===== config.mk =====
export PLATFORM = ihp-sg13g2
export DESIGN_NAME = input_k_sequencer
export DESIGN_NICKNAME = d
export VERILOG_FILES = /design/src/rtl/input_k_sequencer.sv
export SDC_FILE = /design/constraint.sdc
export NUM_CORES = 1
export LEC_CHECK = 0
export ABC_AREA = 1
export BUFFER_PORTS_ARGS = -buffer_cell sg13g2_buf_2
export CAP_MARGIN = 25
export CORE_MARGIN = 20
export CORE_UTILIZATION = 30
export DETAILED_ROUTE_END_ITERATION = 6
export HOLD_SLACK_MARGIN = 0.08
export PLACE_DENSITY = 0.5
export SLEW_MARGIN = 20
export SYNTH_ARGS = -nofsm -noshare
export SYNTH_HDL_FRONTEND = slang
export SYNTH_SLANG_ARGS = --single-unit

===== constraint.sdc =====
create_clock -name clk -period 3.08 [get_ports clk]
set_input_delay 0.308 -clock clk [delete_from_list [all_inputs] [get_ports clk]]
set_output_delay 0.308 -clock clk [all_outputs]
set_load 0.01 [all_outputs]

===== src/rtl/input_k_sequencer.sv =====
`default_nettype none
// ============================================================================
// Module   : input_k_sequencer
// Brief    : Sequences inference runs of the NN core. Drives the input-k
//            generator selector from debounced switches (manual) or a 0..7
//            scan (auto), launches the core with latched (k1, k2), waits for
//            completion with a timeout, then captures and classifies the result.
// Revision : 1.0 - initial release
// ============================================================================
module input_k_sequencer #(
    parameter int DB_CYCLES      = 1000000,
    parameter int DWELL_CYCLES   = 50000000,
    parameter int TIMEOUT_CYCLES = 1024
) (
    input  logic        clk,
    input  logic        rst_n,
    input  logic [3:0]  sw,
    input  logic        auto_mode,
    output logic [3:0]  sel,
    input  logic [15:0] gen_k1,
    input  logic [15:0] gen_k2,
    output logic [15:0] k1,
    output logic [15:0] k2,
    output logic        nn_start,
    input  logic        nn_done,
    input  logic [15:0] nn_result,
    output logic [15:0] result,
    output logic        result_valid,
    output logic        class_out,
    output logic        timeout_err,
    output logic        busy
);

    localparam logic [31:0] c_DB_LAST    = 32'(DB_CYCLES - 1);
    localparam logic [31:0] c_DWELL_LAST = 32'(DWELL_CYCLES - 1);
    localparam logic [31:0] c_TO_LAST    = 32'(TIMEOUT_CYCLES - 1);
    localparam logic [31:0] c_SETTLE_LAST = 32'd1;
    localparam logic [15:0] c_CLASS_THR  = 16'h0200;

    typedef enum logic [2:0] {
        S_IDLE    = 3'd0,
        S_SETTLE  = 3'd1,
        S_START   = 3'd2,
        S_WAIT    = 3'd3,
        S_CAPTURE = 3'd4,
        S_DWELL   = 3'd5
    } state_t;

    state_t      r_state;
    state_t      w_state_nxt;

    logic [3:0]  r_sw_meta;
    logic [3:0]  r_sw_sync;
    logic [3:0]  r_sw_cand;
    logic [3:0]  r_sw_stable;
    logic        r_sw_event;
    logic [31:0] r_db_cnt;

    logic [31:0] r_cnt;
    logic        r_auto;
    logic [2:0]  r_scan;
    logic [3:0]  r_sel;
    logic [15:0] r_k1;
    logic [15:0] r_k2;
    logic [15:0] r_result;
    logic        r_result_valid;
    logic        r_class;
    logic        r_timeout_err;
    logic        r_busy;

    logic        w_launch;
    logic        w_capture;
    logic        w_timeout;
    logic        w_dwell_done;

    // Two-flop synchronizer for the asynchronous slide switches
    always_ff @(posedge clk or negedge rst_n) begin
        if (!rst_n) begin
            r_sw_meta <= 4'd0;
            r_sw_sync <= 4'd0;
        end else begin
            r_sw_meta <= sw;
            r_sw_sync <= r_sw_meta;
        end
    end

    // Debouncer: candidate must hold DB_CYCLES cycles before becoming stable
    always_ff @(posedge clk or negedge rst_n) begin
        if (!rst_n) begin
            r_sw_cand   <= 4'd0;
            r_sw_stable <= 4'd0;
            r_sw_event  <= 1'b0;
            r_db_cnt    <= 32'd0;
        end else if (r_sw_sync != r_sw_cand) begin
            r_sw_cand  <= r_sw_sync;
            r_db_cnt   <= 32'd0;
            r_sw_event <= 1'b0;
        end else if (r_db_cnt == c_DB_LAST) begin
            r_sw_event  <= (r_sw_stable != r_sw_cand);
            r_sw_stable <= r_sw_cand;
        end else begin
            r_db_cnt   <= r_db_cnt + 32'd1;
            r_sw_event <= 1'b0;
        end
    end

    // FSM state register
    always_ff @(posedge clk or negedge rst_n) begin
        if (!rst_n) begin
            r_state <= S_IDLE;
        end else begin
            r_state <= w_state_nxt;
        end
    end

    // Next-state decode and single-cycle strobes; nn_start decoded from state
    // so an asynchronous reset removes it immediately
    always_comb begin
        w_state_nxt  = r_state;
        w_launch     = 1'b0;
        w_capture    = 1'b0;
        w_timeout    = 1'b0;
        w_dwell_done = 1'b0;
        nn_start     = 1'b0;
        case (r_state)
            S_IDLE: begin
                if (auto_mode || r_sw_event) begin
                    w_launch    = 1'b1;
                    w_state_nxt = S_SETTLE;
                end
            end
            S_SETTLE: begin
                if (r_cnt == c_SETTLE_LAST) begin
                    w_state_nxt = S_START;
                end
            end
            S_START: begin
                nn_start    = 1'b1;
                w_state_nxt = S_WAIT;
            end
            S_WAIT: begin
                // completion wins over a timeout expiring in the same cycle
                if (nn_done) begin
                    w_capture   = 1'b1;
                    w_state_nxt = S_CAPTURE;
                end else if (r_cnt == c_TO_LAST) begin
                    w_timeout   = 1'b1;
                    w_state_nxt = r_auto ? S_DWELL : S_IDLE;
                end
            end
            S_CAPTURE: begin
                w_state_nxt = r_auto ? S_DWELL : S_IDLE;
            end
            S_DWELL: begin
                if (!auto_mode) begin
                    w_state_nxt = S_IDLE;
                end else if (r_cnt == c_DWELL_LAST) begin
                    w_dwell_done = 1'b1;
                    w_state_nxt  = S_IDLE;
                end
            end
            default: begin
                w_state_nxt = S_IDLE;
            end
        endcase
    end

    // Shared state timer: restarts on every state change, idle in IDLE
    always_ff @(posedge clk or negedge rst_n) begin
        if (!rst_n) begin
            r_cnt <= 32'd0;
        end else if ((r_state != w_state_nxt) || (r_state == S_IDLE)) begin
            r_cnt <= 32'd0;
        end else begin
            r_cnt <= r_cnt + 32'd1;
        end
    end

    // Run datapath: selector, operand latch, result capture and status
    always_ff @(posedge clk or negedge rst_n) begin
        if (!rst_n) begin
            r_auto         <= 1'b0;
            r_scan         <= 3'd0;
            r_sel          <= 4'd0;
            r_k1           <= 16'd0;
            r_k2           <= 16'd0;
            r_result       <= 16'd0;
            r_result_valid <= 1'b0;
            r_class        <= 1'b0;
            r_timeout_err  <= 1'b0;
            r_busy         <= 1'b0;
        end else begin
            r_result_valid <= 1'b0;
            r_busy         <= (w_state_nxt != S_IDLE);
            if (w_launch) begin
                r_auto <= auto_mode;
                r_sel  <= auto_mode ? {1'b0, r_scan} : r_sw_stable;
            end
            if (r_state == S_START) begin
                r_k1 <= gen_k1;
                r_k2 <= gen_k2;
            end
            if (w_capture) begin
                r_result       <= nn_result;
                r_class        <= (nn_result >= c_CLASS_THR);
                r_result_valid <= 1'b1;
                r_timeout_err  <= 1'b0;
            end
            if (w_timeout) begin
                r_timeout_err <= 1'b1;
            end
            if (w_dwell_done) begin
                r_scan <= r_scan + 3'd1;
            end
        end
    end

    assign sel          = r_sel;
    assign k1           = r_k1;
    assign k2           = r_k2;
    assign result       = r_result;
    assign result_valid = r_result_valid;
    assign class_out    = r_class;
    assign timeout_err  = r_timeout_err;
    assign busy         = r_busy;

endmodule
`default_nettype wire


==> flow_metrics.env, run 1 <==
export IMPL_via_count=4674
export IMPL_gr_total_overflow=0
export IMPL_hold_class="in2reg"
export IMPL_ios=113
export IMPL_area_delta_synth_final_pct=27.1
export IMPL_worstPathMaxFanout=5
export IMPL_syn_inst=599
export IMPL_max_cap_violations=0
export IMPL_worst_ep_required_time_ns=3.33
export IMPL_drcViolationCount=0
export IMPL_syn_num_nets=655
export IMPL_initial_core_util_pct=30.8
export IMPL_drv_fanout=1
export IMPL_wl_metal2_um=10100
export IMPL_multiInputGateArea_sq_um=3620
export IMPL_ctsHtreeMaxLevel=5
export IMPL_instances_no_fill=815
export IMPL_ys_seq_area_share_pct=62.6
export IMPL_hold_viol=0
export IMPL_yosysUniqueCellTypes=28
export IMPL_clockRootBuffer="buf_8"
export IMPL_wl_per_cell_um=24.8
export IMPL_ir_drop_mv=6.51
export IMPL_ant_nets=0
export IMPL_syn_cell_area_sq_um=11300
export IMPL_cts_resized=0
export IMPL_fin_skew_ns=0.0197
export IMPL_critPathLaunchType="flip-flop"
export IMPL_metal4_length_um=196
export IMPL_synthMostInstantiatedCell="dfrbpq_1"
export IMPL_report_final_setup_viol=0
export IMPL_grt_start_max_net_pins=17
export IMPL_area_sequential_sq_um=7050
export IMPL_firstDrtPassIters=4
export IMPL_slew_headroom_pct=89.3
export IMPL_max_freq_mhz=385
export IMPL_die_x_um=234
export IMPL_port_buffers=112
export IMPL_placementRows=50
export IMPL_cts_buffer_depth=3
export IMPL_yosys_top_cells_area="dfrbpq_1 63%, mux2_1 8.1%, nor2_1 5.0%, nor3_1 4.4%, inv_1 4.1%"
export IMPL_synth_top_area_share_pct=62.6
export IMPL_place_congestion=0.554
export IMPL_grt_first_pass_wirelength_um=31300
export IMPL_cts_buffers=49
export IMPL_tns_ns=0
export IMPL_synthFlopType="dfrbpq_1"
export IMPL_antenna_diode_count=0
export IMPL_cts_tree="done"
export IMPL_wl_metal3_um=9940
export IMPL_grt_pass1_vias=4957
export IMPL_die_h_um=234
export IMPL_drv_slew=0
export IMPL_rsz0062_at_grt="no"
export IMPL_synthTopCellsByCount="144 x dfrbpq_1, 85 x inv_1, 78 x nor2_1"
export IMPL_status="complete, but fails checks"
export IMPL_core_region_area_sq_um=36600
export IMPL_ys_warn_count=1
export IMPL_dp_cells=732
export IMPL_critPathKind="reg2reg"
export IMPL_p_per_area_nw_per_um2=442
export IMPL_die_area_sq_um=54700
export IMPL_end_kind="flip-flop"
export IMPL_antenna_found_initial=0
export IMPL_ys_seq_elements=144
export IMPL_avgSynthCellArea_sq_um=18.8
export IMPL_failed_checks="max-fanout violations"
export IMPL_fin_nets=857
export IMPL_hpwlAfterDp_um=15100
export IMPL_routed_wl_um=20200
export IMPL_synth_top_area_cell="dfrbpq_1"
export IMPL_cts_sinks=144
export IMPL_clk_latency_ns=0.38
export IMPL_crit_arrival_ns=2.84
export IMPL_period_minus_slack_ns=2.59
export IMPL_nWellTaps=0
export IMPL_clkSlewWorstSetupHoldPaths_ns=0.03
export IMPL_drt_first_iter_violations=210
export IMPL_via_per_inst=5.73
export IMPL_power_leakage_nw=1490
export IMPL_fillers=2221
export IMPL_cts_setup_buffers=0
export IMPL_grt_usage_pct=4.86
export IMPL_fin_crit_sh_pct=84.2
export IMPL_layout_drive_gt1_share_pct=21.1
export IMPL_worstMarginPinSlew_ns=0.268
through the flow:
step	utilization [%]	hold WS (ns)	power, mW	setup slack, ns	instance area, sq um
3_5_place_dp	34.0	0.184	4.12	0.498	12400
6_report	39.2	0.133	6.33	0.486	14300
2_1_floorplan	-	0.184	3.67	0.982	11300
5_1_grt	39.2	0.0806	6.59	0.176	14300
3_3_place_gp	34.0	0.185	4.12	0.606	12400
4_1_cts	38.5	0.101	6.37	0.494	14100
where the power goes:
part | switching (mW) | internal [mW]
Clock | 0.665 | 1.55
Combinational | 0.476 | 0.471
Sequential | 0.122 | 3.04
Total | 1.26 | 5.06
layout make-up:
| cell class | instances | area share, % |
|---|---|---|
| Sequential cell | 144 | 49.3 |
| Timing Repair Buffer | 166 | 11.0 |
| Multi-Input combinational cell | 353 | 25.3 |
| Clock inverter | 16 | 0.608 |
| Clock buffer | 49 | 10.5 |
| Inverter | 87 | 3.36 |
flip-flops by register name (all words and copies together) (netlist names):
name	count
class_out	1
r_scan	3
sel	4
r_sw_sync	4
r_sw_stable	4
r_state	3
k2	16
r_db_cnt	32
timeout_err	1
result_valid	1
r_sw_event	1
k1	16
r_auto	1
result	16
r_cnt	32
r_sw_cand	4
r_sw_meta	4
busy	1
path summary, 6_finish.rpt:
path	depth (start not counted)	startpoint	slack, ns	to
max reg2reg	13	r_cnt[0]	0.49	r_cnt[31]
max in group asynchronous	4	rst_n	2.14	sel[2]
min reg2reg	0	r_sw_meta[3]	0.19	r_sw_sync[3]
min	2	gen_k1[1]	0.13	k1[1]
min in group asynchronous	1	rst_n	0.20	r_db_cnt[28]
max	13	r_cnt[0]	0.49	r_cnt[31]
cell usage in the layout, fill, tap and decap left out, drive strengths merged:
master	n
buf	197
dfrbpq	144
inv	103
nor2	78
nor3	61
nand2	53
mux2	50
o21ai	19
dlygate4sd3	18
nor4	17
a21oi	13
nand3	13
nand4	12
nor2b	9
xnor2	8
and2	6
xor2	5
nand2b	3
and3	2
and4	1
a221oi	1
a21o	1
a22oi	1
logic make-up after synthesis:
kind of cell | after synthesis | share of synthesized area, %
buffers and inverters | 102 | 5.23
DFF | 144 | 62.6
AOI/OAI and AO/OA | 35 | 2.91
muxes | 50 | 8.05
xor gates and xnor gates | 13 | 1.67
and+or+nand+nor | 255 | 19.5
routing by layer:
metal,vias up,part of all wire [%],GRT usage [%]
Metal5,-,0,0
Metal1,2511,-,-
Metal2,2122,50,10.8
Metal4,0,0.97,0
Metal3,41,49,8.80
critical path, cell delays in order, from the launching register on:
cell	delay, ns
dfrbpq_1	0.22
nand2_2	0.08
nor3_2	0.13
nand4_1	0.23
nor3_2	0.18
nand4_1	0.25
nor3_2	0.19
nand4_1	0.26
nor3_2	0.18
nand4_1	0.25
nor3_2	0.21
nand3_1	0.15
nand2b_2	0.05
nor2b_2	0.09
timing repair:
action | CTS | global route
setup endpoints to repair | 0 | 0
hold endpoints to repair | 4 | 14
hold buffers | 4 | 14
(Power assumes the default switching activity.)
==> inputs of run 2 (changes only) <==
--- a/config.mk
+++ b/config.mk
@@ -12,7 +12,7 @@
 export CORE_UTILIZATION = 30
 export DETAILED_ROUTE_END_ITERATION = 6
 export HOLD_SLACK_MARGIN = 0.08
-export PLACE_DENSITY = 0.5
+export PLACE_DENSITY = 0.51
 export SLEW_MARGIN = 20
 export SYNTH_ARGS = -nofsm -noshare
 export SYNTH_HDL_FRONTEND = slang
==> constraint.sdc (replaced) <==
create_clock -name clk -period 2.1 [get_ports clk]
set_input_delay 0.21 -clock clk [delete_from_list [all_inputs] [get_ports clk]]
set_output_delay 0.21 -clock clk [all_outputs]
set_load 0.01 [all_outputs]
==> run 2 against run 1 <==
  * The run still ends with max-fanout violations unresolved
  * Routed wire length is 7.7% higher
  * Hold slack gained 0.024 ns
  * Via count is 6.0% higher
  * Cell count up 10%
  * Maximum frequency grew 27%
  * Critical endpoint is now r_cnt[20]
==> flow_metrics.env, run 2 (same netlist as run 1, synthesis figures left out) <==
export IMPL_fillers=2180
export IMPL_period_minus_slack_ns=2.04
export IMPL_cts_sinks=144
export IMPL_crit_arrival_ns=2.27
export IMPL_final_cell_mix="140 x dfrbpq_1, 116 x buf_2, 100 x inv_1"
export IMPL_hp_start="nn_done"
export IMPL_fin_skew_ns=0.0115
export IMPL_failed_checks="max-fanout violations"
export IMPL_ant_nets=0
export IMPL_fin_crit_sh_pct=96.9
export IMPL_hold_viol=0
export IMPL_fin_nets=939
export IMPL_ir_drop_mv=12.1
export IMPL_min_to="result[10]"
export IMPL_area_delta_synth_final_pct=37.0
export IMPL_die_h_um=234
export IMPL_hpwlAfterDp_um=15600
export IMPL_ios=113
export IMPL_grt_usage_pct=5.24
export IMPL_reg_top3="r_cnt: 32 flops, r_db_cnt: 32 flops"
export IMPL_dp_cells=767
export IMPL_layout_drive_gt1_share_pct=23.1
export IMPL_drv_slew=0
export IMPL_power_switching_share_pct=20.5
export IMPL_hold_class="in2reg"
export IMPL_r2r_end="r_cnt[20]"
export IMPL_grt_pass1_vias=5259
export IMPL_grt_first_pass_wirelength_um=34100
export IMPL_holdPathStages=3
export IMPL_p_sw_mw=1.96
export IMPL_wl_per_cell_um=24.3
export IMPL_cts_tree="done"
export IMPL_firstDrtPassIters=4
export IMPL_rsz0062_at_grt="yes"
export IMPL_die_area_sq_um=54700
export IMPL_core_region_area_sq_um=36600
export IMPL_worst_ep_required_time_ns=2.34
export IMPL_fin_util_pct=42.2
export IMPL_worstPathMaxFanout=7
export IMPL_critPathKind="reg2reg"
export IMPL_die_x_um=234
export IMPL_routed_wl_um=21800
export IMPL_place_congestion=0.554
export IMPL_final_common_cell="dfrbpq_1"
export IMPL_nWellTaps=0
export IMPL_clockRootBuffer="buf_8"
export IMPL_via_count=4954
export IMPL_instances_no_fill=897
export IMPL_reg2reg_depth=18
export IMPL_antenna_found_initial=0
export IMPL_intPower_mw=7.62
export IMPL_initial_core_util_pct=30.8
export IMPL_ff2ff_setup_slack_ns=0.06
export IMPL_placementRows=50
export IMPL_ctsHtreeMaxLevel=5
export IMPL_power_frac_seq_pct=48.5
export IMPL_max_freq_mhz=491
export IMPL_drv_fanout=1
export IMPL_report_final_setup_viol=0
export IMPL_end_kind="flip-flop"
export IMPL_drcViolationCount=0
export IMPL_max_cap_violations=0
export IMPL_clk_latency_ns=0.37
export IMPL_antenna_diode_count=0
export IMPL_power_leakage_nw=1430
export IMPL_post_route_cell_area_sq_um=15400
export IMPL_critPathLaunchType="flip-flop"
export IMPL_drt_first_iter_violations=157
export IMPL_r2r_start="r_cnt[1]"
export IMPL_tns_ns=0
export IMPL_cts_buffer_depth=3
export IMPL_power_share_combinational_pct=17.4
export IMPL_port_buffers=112
export IMPL_gr_total_overflow=0
export IMPL_placed_cell_area_sq_um=12700
export IMPL_cts_buffers=49
export IMPL_hold_slack_ns=0.158
export IMPL_power_frac_clock_pct=34.2
export IMPL_via_per_inst=5.52
export IMPL_clkSlewWorstSetupHoldPaths_ns=0.03
export IMPL_status="complete, but fails checks"
export IMPL_worstMarginPinSlew_ns=0.252
export IMPL_p_per_area_nw_per_um2=621
export IMPL_grt_start_max_net_pins=17
export IMPL_slew_headroom_pct=89.9
-- run 2: cell count changes in the layout (fill, tap and decap cells not counted), moves of 5 or more --
| cell | before | now |
|---|---|---|
| nor3_2 | 6 | 14 |
| nor3_1 | 55 | 47 |
| dlygate4sd3_1 | 18 | 54 |
| buf_1 | 36 | 72 |
| nand2_1 | 52 | 47 |
| nand2_2 | 1 | 6 |
-- run 2: through the flow --
stage               setup WS [ns]  power [mW]
floorplan                 0.00247        5.38
global placement            0.108        6.16
detailed placement         0.0582        6.19
CTS                        0.0506        9.54
global route               -0.108        9.98
finish                     0.0642        9.58
-- run 2: worst max-delay path, stage by stage (launching register included) --
cell and delay [ns]:
dfrbpq_2 0.19, nand2_2 0.07, nor3_2 0.09, nand4_1 0.19, nor3_2 0.15, buf_1 0.11, nand2_2 0.06, inv_2 0.06
nand2_2 0.07, a21oi_2 0.08, nand3_1 0.11, a21oi_2 0.09, xnor2_1 0.09, nor4_2 0.15, inv_1 0.07, buf_1 0.07
buf_2 0.10, buf_8 0.09, nor3_1 0.08
-- run 2: area by class of cell --
| class | instances | area [sq um] | area share (%) |
|---|---|---|---|
| sequential | 144 | 7060 | 45.8 |
| clock inverter | 16 | 87.1 | 0.564 |
| multi-input combinational | 353 | 3730 | 24.2 |
| inverter | 87 | 483 | 3.13 |
| timing repair buffer | 248 | 2560 | 16.6 |
| clock buffer | 49 | 1500 | 9.75 |
-- run 2: worst max path at each step --
stage | startpoint | endpoint | cells past startpoint
floorplan | r_cnt[0] | r_cnt[31] | 13
global placement | r_cnt[0] | r_cnt[31] | 13
detailed placement | r_cnt[30] | r_cnt[20] | 15
CTS | r_cnt[30] | r_cnt[30] | 15
global route | r_cnt[1] | r_cnt[31] | 14
finish | r_cnt[1] | r_cnt[20] | 18
-- run 2: power groups by stage --
stage / sequential [mW] / clock, mW / combinational (mW)
finish: 4.65 / 3.27 / 1.66
global route: 4.69 / 3.47 / 1.82
CTS: 4.64 / 3.31 / 1.59
detailed placement: 4.67 / 0 / 1.52
global placement: 4.65 / 0 / 1.51
floorplan: 4.74 / 0 / 0.647
-- run 2: layer usage --
metal	part of all wire (%)	wire length (um)	global-route usage, %	vias up
Metal1	-	-	-	2675
Metal2	55	12000	12.9	2263
Metal3	45	9720	8.51	16
Metal4	0.28	62	0	0
Metal5	0	0	0	-
-- run 2: repair_timing --
| action | 4_1_cts | 5_1_grt |
|---|---|---|
| hold buffers | 53 | 1 |
| endpoints found under the setup margin | 0 | 38 |
| hold endpoints to repair | 55 | 1 |
| setup buffers | 0 | 11 |
| gates resized for setup | 0 | 27 |
